[src/rtl/reg_writeback_unit_if.sv]
// reg_writeback_unit_if: producer handshakes, register-file write port and hazard query bundle.
interface reg_writeback_unit_if #(
  parameter int DATA_W = 32,
  parameter int ADDR_W = 5,
  parameter int DEPTH  = 4
);
  logic                    alu_valid;
  logic                    alu_ready;
  logic [ADDR_W-1:0]       alu_rd;
  logic [DATA_W-1:0]       alu_data;
  logic                    mem_valid;
  logic                    mem_ready;
  logic [ADDR_W-1:0]       mem_rd;
  logic [DATA_W-1:0]       mem_data;
  logic                    reg_write;
  logic [ADDR_W-1:0]       rd_add;
  logic [DATA_W-1:0]       write_reg_data;
  logic [ADDR_W-1:0]       rs1_add;
  logic [ADDR_W-1:0]       rs2_add;
  logic                    rs1_pending;
  logic                    rs2_pending;
  logic [$clog2(DEPTH):0]  count;
  modport master (
    output alu_valid, alu_rd, alu_data, mem_valid, mem_rd, mem_data, rs1_add, rs2_add,
    input  alu_ready, mem_ready, reg_write, rd_add, write_reg_data, rs1_pending, rs2_pending, count
  );
  modport slave (
    input  alu_valid, alu_rd, alu_data, mem_valid, mem_rd, mem_data, rs1_add, rs2_add,
    output alu_ready, mem_ready, reg_write, rd_add, write_reg_data, rs1_pending, rs2_pending, count
  );
endinterface

[src/rtl/reg_writeback_unit.sv]
// reg_writeback_unit: in-order FIFO merging ALU and load results into one register-file write per cycle.
module reg_writeback_unit #(
  parameter int DATA_W = 32,
  parameter int ADDR_W = 5,
  parameter int DEPTH  = 4
) (
  input logic                 clk,
  input logic                 rst,
  reg_writeback_unit_if.slave bus
);
  localparam int PW = $clog2(DEPTH);
  localparam int CW = PW + 1;
  logic [ADDR_W-1:0] r_rd   [DEPTH];
  logic [DATA_W-1:0] r_data [DEPTH];
  logic [DEPTH-1:0]  r_vld;
  logic [PW-1:0]     r_wp, r_rp;
  logic [CW-1:0]     r_cnt;
  logic              r_we;
  logic [ADDR_W-1:0] r_rd_add;
  logic [DATA_W-1:0] r_wdata;
  logic              w_mem_ready, w_alu_ready, w_mem_push, w_alu_push, w_pop, w_p1, w_p2;
  logic [CW-1:0]     w_cnt_mem;
  logic [PW-1:0]     w_alu_wp;
  // load port claims the last free slot, so alu readiness counts a pending load
  assign w_mem_ready = r_cnt < CW'(DEPTH);
  assign w_cnt_mem   = r_cnt + CW'(bus.mem_valid && bus.mem_rd != '0);
  assign w_alu_ready = w_cnt_mem < CW'(DEPTH);
  assign w_mem_push  = bus.mem_valid && w_mem_ready && bus.mem_rd != '0;
  assign w_alu_push  = bus.alu_valid && w_alu_ready && bus.alu_rd != '0;
  assign w_pop       = r_cnt != '0;
  assign w_alu_wp    = r_wp + PW'(w_mem_push);
  always_ff @(posedge clk or posedge rst) begin
    if (rst) begin
      r_wp     <= '0;
      r_rp     <= '0;
      r_cnt    <= '0;
      r_vld    <= '0;
      r_we     <= 1'b0;
      r_rd_add <= '0;
      r_wdata  <= '0;
    end else begin
      r_we <= w_pop;
      if (w_pop) begin
        r_rd_add     <= r_rd[r_rp];
        r_wdata      <= r_data[r_rp];
        r_vld[r_rp]  <= 1'b0;
        r_rp         <= r_rp + PW'(1);
      end
      if (w_mem_push) r_vld[r_wp] <= 1'b1;
      if (w_alu_push) r_vld[w_alu_wp] <= 1'b1;
      r_wp  <= r_wp + PW'(w_mem_push) + PW'(w_alu_push);
      r_cnt <= r_cnt + CW'(w_mem_push) + CW'(w_alu_push) - CW'(w_pop);
    end
  end
  always_ff @(posedge clk) begin
    if (w_mem_push) begin
      r_rd[r_wp]   <= bus.mem_rd;
      r_data[r_wp] <= bus.mem_data;
    end
    if (w_alu_push) begin
      r_rd[w_alu_wp]   <= bus.alu_rd;
      r_data[w_alu_wp] <= bus.alu_data;
    end
  end
  always_comb begin
    w_p1 = r_we && r_rd_add == bus.rs1_add;
    w_p2 = r_we && r_rd_add == bus.rs2_add;
    for (int i = 0; i < DEPTH; i++) begin
      w_p1 = w_p1 | (r_vld[i] && r_rd[i] == bus.rs1_add);
      w_p2 = w_p2 | (r_vld[i] && r_rd[i] == bus.rs2_add);
    end
  end
  assign bus.alu_ready      = w_alu_ready;
  assign bus.mem_ready      = w_mem_ready;
  assign bus.reg_write      = r_we;
  assign bus.rd_add         = r_rd_add;
  assign bus.write_reg_data = r_wdata;
  assign bus.rs1_pending    = w_p1 && bus.rs1_add != '0;
  assign bus.rs2_pending    = w_p2 && bus.rs2_add != '0;
  assign bus.count          = r_cnt;
endmodule

[src/flat_wrapper.sv]
// flat-port wrapper written by rule: the top's interface ports become plain ports
module reg_writeback_unit_flat 
#(
  parameter int DATA_W = 32,
  parameter int ADDR_W = 5,
  parameter int DEPTH  = 4
)
  (clk, rst, bus_alu_valid, bus_alu_rd, bus_alu_data, bus_mem_valid, bus_mem_rd, bus_mem_data, bus_rs1_add, bus_rs2_add, bus_alu_ready, bus_mem_ready, bus_reg_write, bus_rd_add, bus_write_reg_data, bus_rs1_pending, bus_rs2_pending, bus_count);
  reg_writeback_unit_if #(.DATA_W(DATA_W), .ADDR_W(ADDR_W), .DEPTH(DEPTH)) bus_i ();
  input logic clk;
  input logic rst;
  input wire logic [$bits(bus_i.alu_valid)-1:0] bus_alu_valid;
  input wire logic [$bits(bus_i.alu_rd)-1:0] bus_alu_rd;
  input wire logic [$bits(bus_i.alu_data)-1:0] bus_alu_data;
  input wire logic [$bits(bus_i.mem_valid)-1:0] bus_mem_valid;
  input wire logic [$bits(bus_i.mem_rd)-1:0] bus_mem_rd;
  input wire logic [$bits(bus_i.mem_data)-1:0] bus_mem_data;
  input wire logic [$bits(bus_i.rs1_add)-1:0] bus_rs1_add;
  input wire logic [$bits(bus_i.rs2_add)-1:0] bus_rs2_add;
  output wire logic [$bits(bus_i.alu_ready)-1:0] bus_alu_ready;
  output wire logic [$bits(bus_i.mem_ready)-1:0] bus_mem_ready;
  output wire logic [$bits(bus_i.reg_write)-1:0] bus_reg_write;
  output wire logic [$bits(bus_i.rd_add)-1:0] bus_rd_add;
  output wire logic [$bits(bus_i.write_reg_data)-1:0] bus_write_reg_data;
  output wire logic [$bits(bus_i.rs1_pending)-1:0] bus_rs1_pending;
  output wire logic [$bits(bus_i.rs2_pending)-1:0] bus_rs2_pending;
  output wire logic [$bits(bus_i.count)-1:0] bus_count;
  assign bus_i.alu_valid = bus_alu_valid;
  assign bus_i.alu_rd = bus_alu_rd;
  assign bus_i.alu_data = bus_alu_data;
  assign bus_i.mem_valid = bus_mem_valid;
  assign bus_i.mem_rd = bus_mem_rd;
  assign bus_i.mem_data = bus_mem_data;
  assign bus_i.rs1_add = bus_rs1_add;
  assign bus_i.rs2_add = bus_rs2_add;
  assign bus_alu_ready = bus_i.alu_ready;
  assign bus_mem_ready = bus_i.mem_ready;
  assign bus_reg_write = bus_i.reg_write;
  assign bus_rd_add = bus_i.rd_add;
  assign bus_write_reg_data = bus_i.write_reg_data;
  assign bus_rs1_pending = bus_i.rs1_pending;
  assign bus_rs2_pending = bus_i.rs2_pending;
  assign bus_count = bus_i.count;
  reg_writeback_unit #(.DATA_W(DATA_W), .ADDR_W(ADDR_W), .DEPTH(DEPTH)) u_core (.clk(clk), .rst(rst), .bus(bus_i));
endmodule
[config.mk]
export PLATFORM = asap7
export DESIGN_NAME = reg_writeback_unit_flat
export DESIGN_NICKNAME = d
export VERILOG_FILES = /design/src/rtl/reg_writeback_unit_if.sv /design/src/rtl/reg_writeback_unit.sv /design/src/flat_wrapper.sv
export SDC_FILE = /design/constraint.sdc
export NUM_CORES = 1
export LEC_CHECK = 0
export BUFFER_PORTS_ARGS = -buffer_cell BUFx4_ASAP7_75t_R
export CAP_MARGIN = 15
export CORE_ASPECT_RATIO = 0.9
export CORE_UTILIZATION = 40
export CORNER = WC
export CTS_BUF_LIST = BUFx16f_ASAP7_75t_R
export CTS_CLUSTER_SIZE = 28
export DETAILED_ROUTE_END_ITERATION = 16
export HOLD_SLACK_MARGIN = 10.0
export PLACE_DENSITY = 0.7
export SLEW_MARGIN = 20
export SYNTH_ARGS = -nofsm -noshare
export SYNTH_HDL_FRONTEND = slang
export SYNTH_SLANG_ARGS = --single-unit
[constraint.sdc]
# times in ps, capacitances in fF
create_clock -name clk -period 420 [get_ports clk]
set_input_delay 42 -clock clk [delete_from_list [all_inputs] [get_ports clk]]
set_output_delay 42 -clock clk [all_outputs]
set_load 1 [all_outputs]
==> flow_metrics.py, run 1 <==
metrics = {
    "detailed_routing": {
        "viasPerCell": 7.87,
        "post_drt_wl_per_cell_um": 2.66,
        "wl_m3_um": 1900,
        "m2_length_um": 1540,
        "drt_iter0_markers": 367,
        "drc": 0,
        "firstDrtPassIters": 6,
        "num_vias": 11800,
        "wl_m4_um": 450,
        "final_antenna_net_count": 0,
        "routed_wl_um": 4000,
    },
    "synthesis": {
        "netlist_instances": 1054,
        "yosysSeqAreaShare": 0.410,
        "yosysWarnings": 1,
        "async_reset_ff_frac": 0.249,
        "synthFlopType": "DFFHQNx1",
        "synth_seq_cells": 197,
        "avgSynthCellArea_um2": 0.143,
        "synthesis.area_um2": 151,
        "synth.distinct_cells": 48,
    },
    "timing": {
        "setup_violations": 156,
        "skew_ps": 12.3,
        "fin_ws_ps": -58.7,
        "rsz0062_at_grt": "true",
        "hold_viol": 0,
        "min_period_ps": 479,
        "drv_slew": 0,
        "tightest_slew_ps": 134,
        "fmax_mhz": 2090,
        "fin_crit_sh": 1.14,
        "slew_headroom": 0.581,
    },
    "final_layout": {
        "final_nets": 1445,
        "multi_input_area_um2": 75.0,
        "area_growth_pct": 28.1,
        "antennaDiodeCount": 0,
        "seq_area_um2": 61.7,
        "fill_cells": 1742,
        "drive_gt1_frac": 0.514,
        "layout.cells.non_filler": 1504,
        "fin_util": 0.523,
    },
    "floorplanning": {
        "dieWidth_um": 22.5,
        "fp-row-count": 67,
        "core_area_um2": 369,
        "dieHeight_um": 20.4,
        "initial_core_util": 0.408,
        "io_pins": 133,
        "dieArea_um2": 458,
    },
    "setup_path": {
        "rrSetupSlack_ps": -53,
        "worstRegToRegCells": 9,
        "arrival_ps": 437,
        "cp.required_ps": 378,
        "cp-end-kind": "output pin",
        "critPathLaunchType": "flip-flop",
        "worstSetupPathType": "reg -> out",
        "critPathMaxFanout": 3,
        "rr_startpoint": "u_core.bus.count[0]$_DFF_PP0_",
        "r2r_end": "u_core.r_data[2][27]$_DFFE_PP_",
    },
    "global_routing": {
        "grt_max_degree": 47,
        "grt_pass1_vias": 10800,
        "grt_pass1_wl_um": 5940,
        "overflow": 0,
        "grt_usage": 0.104,
    },
    "cts": {
        "clockBufferDepth": 2,
        "h-tree-depth": 4,
        "cts_sinks": 197,
        "clkLatencyLatePin_ps": 88,
        "cts-buffers-inserted": 17,
        "cts-root-buf": "BUFx16f",
        "clkTransAtPathRegs_ps": 21,
        "cts_tree": "done",
    },
    "outcome": {
        "violations": "setup timing",
        "outcome": "finished with violations",
    },
    "power_and_ir_drop": {
        "power_leakage_nw": 2370,
        "ir_drop_mv": 6.43,
        "power_density_nw_per_um2": 15200,
    },
    "hold_path": {
        "hold_class": "in -> reg",
        "hold_path_end": "u_core.r_data[1][14]$_DFFE_PP_",
        "hold_depth": 2,
        "worstHoldStart": "bus_mem_data[14]",
    },
    "placed_design": {
        "port_buffers": 132,
        "placed_cells": 1389,
        "dp_slack_ps": -54.3,
        "dpl.hpwl_um": 2670,
        "finalWeightedCongestion": 0.567,
    },
    "flow_run": {
        "cap_viol_max_count": 0,
    },
}
routing by layer:
layer,track usage,part of all wire
M7,0,0
M4,0.0282,0.11
M6,0,0.0010
M5,0.0212,0.026
M3,0.207,0.47
M2,0.248,0.38
through the flow:
stage,total power (W),setup TNS [ps],area (um2),hold WS (ps)
finish,0.00293,-5980,193,14.1
global route,0.00302,-7908,193,10.5
CTS,0.00290,-4993,191,10.5
detailed placement,0.00234,-6793,172,91.3
global placement,0.00233,-6068,172,91.0
floorplan,0.00205,-2013,153,60.5
final cells by class:
type / count / share of cell area
Clock buffer: 17 / 0.0283
Clock inverter: 15 / 0.0172
Inverter: 161 / 0.0370
Multi-Input combinational cell: 609 / 0.389
Sequential cell: 197 / 0.320
Tap cell: 134 / 0.0202
Tie cell: 49 / 0.0111
Timing Repair Buffer: 322 / 0.178
registers in the layout (all words and copies together) (netlist names):
name / flops
u_core.bus.count: 3
u_core.r_wp: 2
u_core.bus.write_reg_data: 32
u_core.r_rp: 2
u_core.r_rd: 20
u_core.r_vld: 4
u_core.bus.rd_add: 5
u_core.r_data: 128
u_core.bus.reg_write: 1
cells in the mapped netlist, types with 13 or more instances:
library cell,number,area [um2]
AO221x1,66,9.62
OR3x1,39,3.41
OA22x2,37,5.39
AO21x1,13,1.14
BUFx2,49,3.57
AO21x2,30,3.06
DFFASRHQNx1,49,18.6
OA21x2,44,4.49
AND2x2,79,6.91
DFFHQNx1,148,43.2
INVx1,159,6.95
NOR2x1,43,3.76
AO222x2,37,6.47
OAI22x1,60,8.75
BUFx3,21,1.84
XNOR2x2,43,6.90
NAND2x1,14,1.22
OR2x2,14,1.22
OA211x2,17,1.98
worst max-delay path, stage by stage, from the launching register on:
cell      delay (ps)
DFFHQNx1         101
XNOR2x2           65
OR4x1             51
OR3x1             52
NAND3x1           23
OA21x2            38
BUFx6f            24
cells in the final DEF (no fill, tap or decap), types with 17 or more instances in the layout:
cell and n:
INVx1 157, AND2x2 78, XNOR2x2 43, BUFx6f 41, DFFHQNx1 148, AO222x2 37, BUFx2 109, NOR2x1 29
AO221x1 66, OA211x2 17, OR3x1 39, DFFASRHQNx1 49, BUFx4 131, BUFx3 18, BUFx16f 17, AO21x2 31
OA21x2 44, BUFx12f 18, OA22x2 37, OAI22x1 60, TIEHIx1 49
what timing repair did:
item,in CTS,in global routing
gates resized for setup,84,19
endpoints found under the setup margin,141,156
cloned,16,4
hold endpoints to repair,67,14
hold buffers,40,4
pin swaps,84,19
setup buffers,16,4
how the worst max path moves through the flow:
stage / from / endpoint / slack [ps]
after floorplan: u_core.bus.count[2]$_DFF_PP0_ / u_core.r_data[3][22]$_DFFE_PP_ / -32
after global placement: bus_mem_rd[4] / u_core.r_data[1][4]$_DFFE_PP_ / -48
after detailed placement: bus_mem_rd[4] / u_core.r_data[1][4]$_DFFE_PP_ / -54
after CTS: u_core.bus.rd_add[1]$_DFFE_PP0P_ / bus_rs1_pending / -62
after global routing: u_core.bus.rd_add[1]$_DFFE_PP0P_ / bus_rs1_pending / -73
final: u_core.r_rd[0][4]$_DFFE_PP_ / bus_rs2_pending / -59
report_power, final:
part | internal, W | switching, W | total [W] | leakage, nW
Clock | 0.000238 | 0.000200 | 0.000439 | 150
Sequential | 0.000840 | 0.000161 | 0.00100 | 562
Combinational | 0.000864 | 0.000620 | 0.00149 | 1660
logic make-up (layout without fill, tap and decap cells):
group | count (synthesis) | in the layout | share of synthesized area
AO/OA/AOI/OAI | 335 | 335 | 0.302
XOR/XNOR | 52 | 52 | 0.0554
adder cells (fa/ha/maj) | 1 | 1 | 0.000871
buffers and inverters | 247 | 515 | 0.0980
flip-flops | 197 | 197 | 0.410
other | 1 | 49 | 0.000290
AND/OR/NAND/NOR | 221 | 221 | 0.134
Power figures use the tool's default switching activity.
==> inputs of run 2 (changes only) <==
--- a/config.mk
+++ b/config.mk
@@ -14,6 +14,7 @@
 export CTS_CLUSTER_SIZE = 28
 export DETAILED_ROUTE_END_ITERATION = 16
 export HOLD_SLACK_MARGIN = 10.0
+export MAX_ROUTING_LAYER = M5
 export PLACE_DENSITY = 0.7
 export SLEW_MARGIN = 20
 export SYNTH_ARGS = -nofsm -noshare
==> flow_metrics.py, run 2 (synthesis results as in run 1) <==
metrics = {
    "cts": {
        "clkTransAtPathRegs_ps": 20,
        "cts-root-buf": "BUFx16f",
        "cts_tree": "done",
        "clkLatencyLatePin_ps": 89,
        "cts_sinks": 197,
        "clockBufferDepth": 2,
        "h-tree-depth": 4,
        "cts-buffers-inserted": 17,
    },
    "final_layout": {
        "fin_util": 0.516,
        "largest_reg_flops": 128,
        "final_cell_mix": "INVx1 (158), DFFHQNx1 (148), BUFx4 (130), BUFx2 (92), AND2x2 (77)",
        "final_common_cell": "INVx1",
        "final_nets": 1433,
        "seq_area_um2": 61.7,
        "layout.cells.non_filler": 1492,
        "antennaDiodeCount": 0,
        "drive_gt1_frac": 0.505,
        "regMostFlops": "u_core.r_data",
        "fill_cells": 1741,
        "area_growth_pct": 26.5,
        "multi_input_area_um2": 74.8,
    },
    "detailed_routing": {
        "firstDrtPassIters": 5,
        "drc": 0,
        "num_vias": 11800,
        "post_drt_wl_per_cell_um": 2.69,
        "routed_wl_um": 4020,
        "viasPerCell": 7.88,
        "final_antenna_net_count": 0,
        "drt_iter0_markers": 379,
    },
    "global_routing": {
        "grt_max_degree": 47,
        "grt_pass1_wl_um": 5980,
        "grt_usage": 0.136,
        "grt_pass1_vias": 10700,
        "overflow": 0,
    },
    "power_and_ir_drop": {
        "p_total_w": 0.00293,
        "swShare": 0.329,
        "power_density_nw_per_um2": 15400,
        "p_comb_frac": 0.504,
        "power_switching_w": 0.000966,
        "seqPwrFrac": 0.340,
        "ir_drop_mv": 6.21,
        "p_int_w": 0.00196,
        "clkPwrFrac": 0.156,
        "power_leakage_nw": 2360,
    },
    "floorplanning": {
        "dieWidth_um": 22.5,
        "initial_core_util": 0.408,
        "io_pins": 133,
        "dieHeight_um": 20.4,
        "dieArea_um2": 458,
        "fp-row-count": 67,
        "core_area_um2": 369,
    },
    "hold_path": {
        "hold_class": "in -> reg",
        "hold_depth": 2,
    },
    "timing": {
        "hold_viol": 0,
        "setup_violations": 138,
        "tightest_slew_ps": 138,
        "rsz0062_at_grt": "true",
        "skew_ps": 12.3,
        "fmax_mhz": 2060,
        "min_period_ps": 485,
        "drv_slew": 0,
        "fin_setup_tns_ps": -4367,
        "fin_crit_sh": 1.16,
        "fin_ws_ps": -65.3,
        "slew_headroom": 0.568,
    },
    "flow_run": {
        "cap_viol_max_count": 0,
    },
    "setup_path": {
        "cp.required_ps": 378,
        "critPathMaxFanout": 3,
        "arrival_ps": 443,
        "cp-end-kind": "output pin",
        "worstRegToRegCells": 7,
        "critPathLaunchType": "flip-flop",
        "worstSetupPathType": "reg -> out",
    },
    "placed_design": {
        "dp_slack_ps": -53.6,
        "finalWeightedCongestion": 0.620,
        "placed_cells": 1386,
        "dpl.hpwl_um": 2680,
        "port_buffers": 132,
    },
    "outcome": {
        "outcome": "finished with violations",
        "violations": "setup timing",
    },
}
[run 2: what timing repair did]
item | 4_1_cts | 5_1_grt
pin swaps | 97 | 42
setup endpoints to repair | 154 | 158
setup buffers | 23 | 3
gates resized for setup | 93 | 13
gates cloned | 17 | 2
endpoints found under the hold margin | 40 | 13
hold buffers | 26 | 5
[run 2: final cells by class]
type | instances | area share
clock buffer | 20 | 0.0337
clock inverter | 12 | 0.00650
inverter | 161 | 0.0376
multi-input combinational | 609 | 0.392
sequential | 197 | 0.324
tap | 134 | 0.0205
tie | 49 | 0.0112
timing repair buffer | 310 | 0.174
[run 2: through the flow]
stage	instance area (um2)	hold slack (ps)
global placement	172	91.0
floorplan	153	60.5
global route	191	10.5
finish	191	14.8
CTS	189	10.2
detailed placement	172	90.9
[run 2: final timing paths]
path,start,slack [ps],end
min in group asynchronous,rst,35,u_core.bus.write_reg_data[22]$_DFFE_PP0P_
max reg2reg,u_core.bus.count[1]$_DFF_PP0_,-51,u_core.r_rd[1][3]$_DFFE_PP_
min,bus_alu_data[0],15,u_core.r_data[2][0]$_DFFE_PP_
min reg2reg,u_core.r_vld[0]$_DFF_PP0_,91,u_core.r_vld[0]$_DFF_PP0_
max in group asynchronous,rst,301,u_core.bus.write_reg_data[20]$_DFFE_PP0P_
max,u_core.r_rd[0][1]$_DFFE_PP_,-65,bus_rs2_pending
[run 2: worst max-delay path, cell delays in order (launching register included)]
cell and delay [ps]:
DFFHQNx1 100, XNOR2x2 64, OR4x1 55, OR3x1 52, NAND3x1 26, OA21x2 39
BUFx6f 24
[run 2: power by group through the flow]
stage	clock (W)	combinational, W	sequential, W
finish	0.000456	0.00148	0.000996
detailed placement	0	0.00133	0.00101
floorplan	0	0.00106	0.000998
global placement	0	0.00132	0.00101
global route	0.000471	0.00154	0.00101
CTS	0.000457	0.00146	0.000996
[run 2: layer usage]
layer  routed length, um  up-vias  track usage
M7                     0        -            -
M6                     0        0            -
M5                   140        0       0.0269
M4                   425      116       0.0245
M3                  1860      827        0.206
M2                  1590     6516        0.253
M1                     -     4291            -
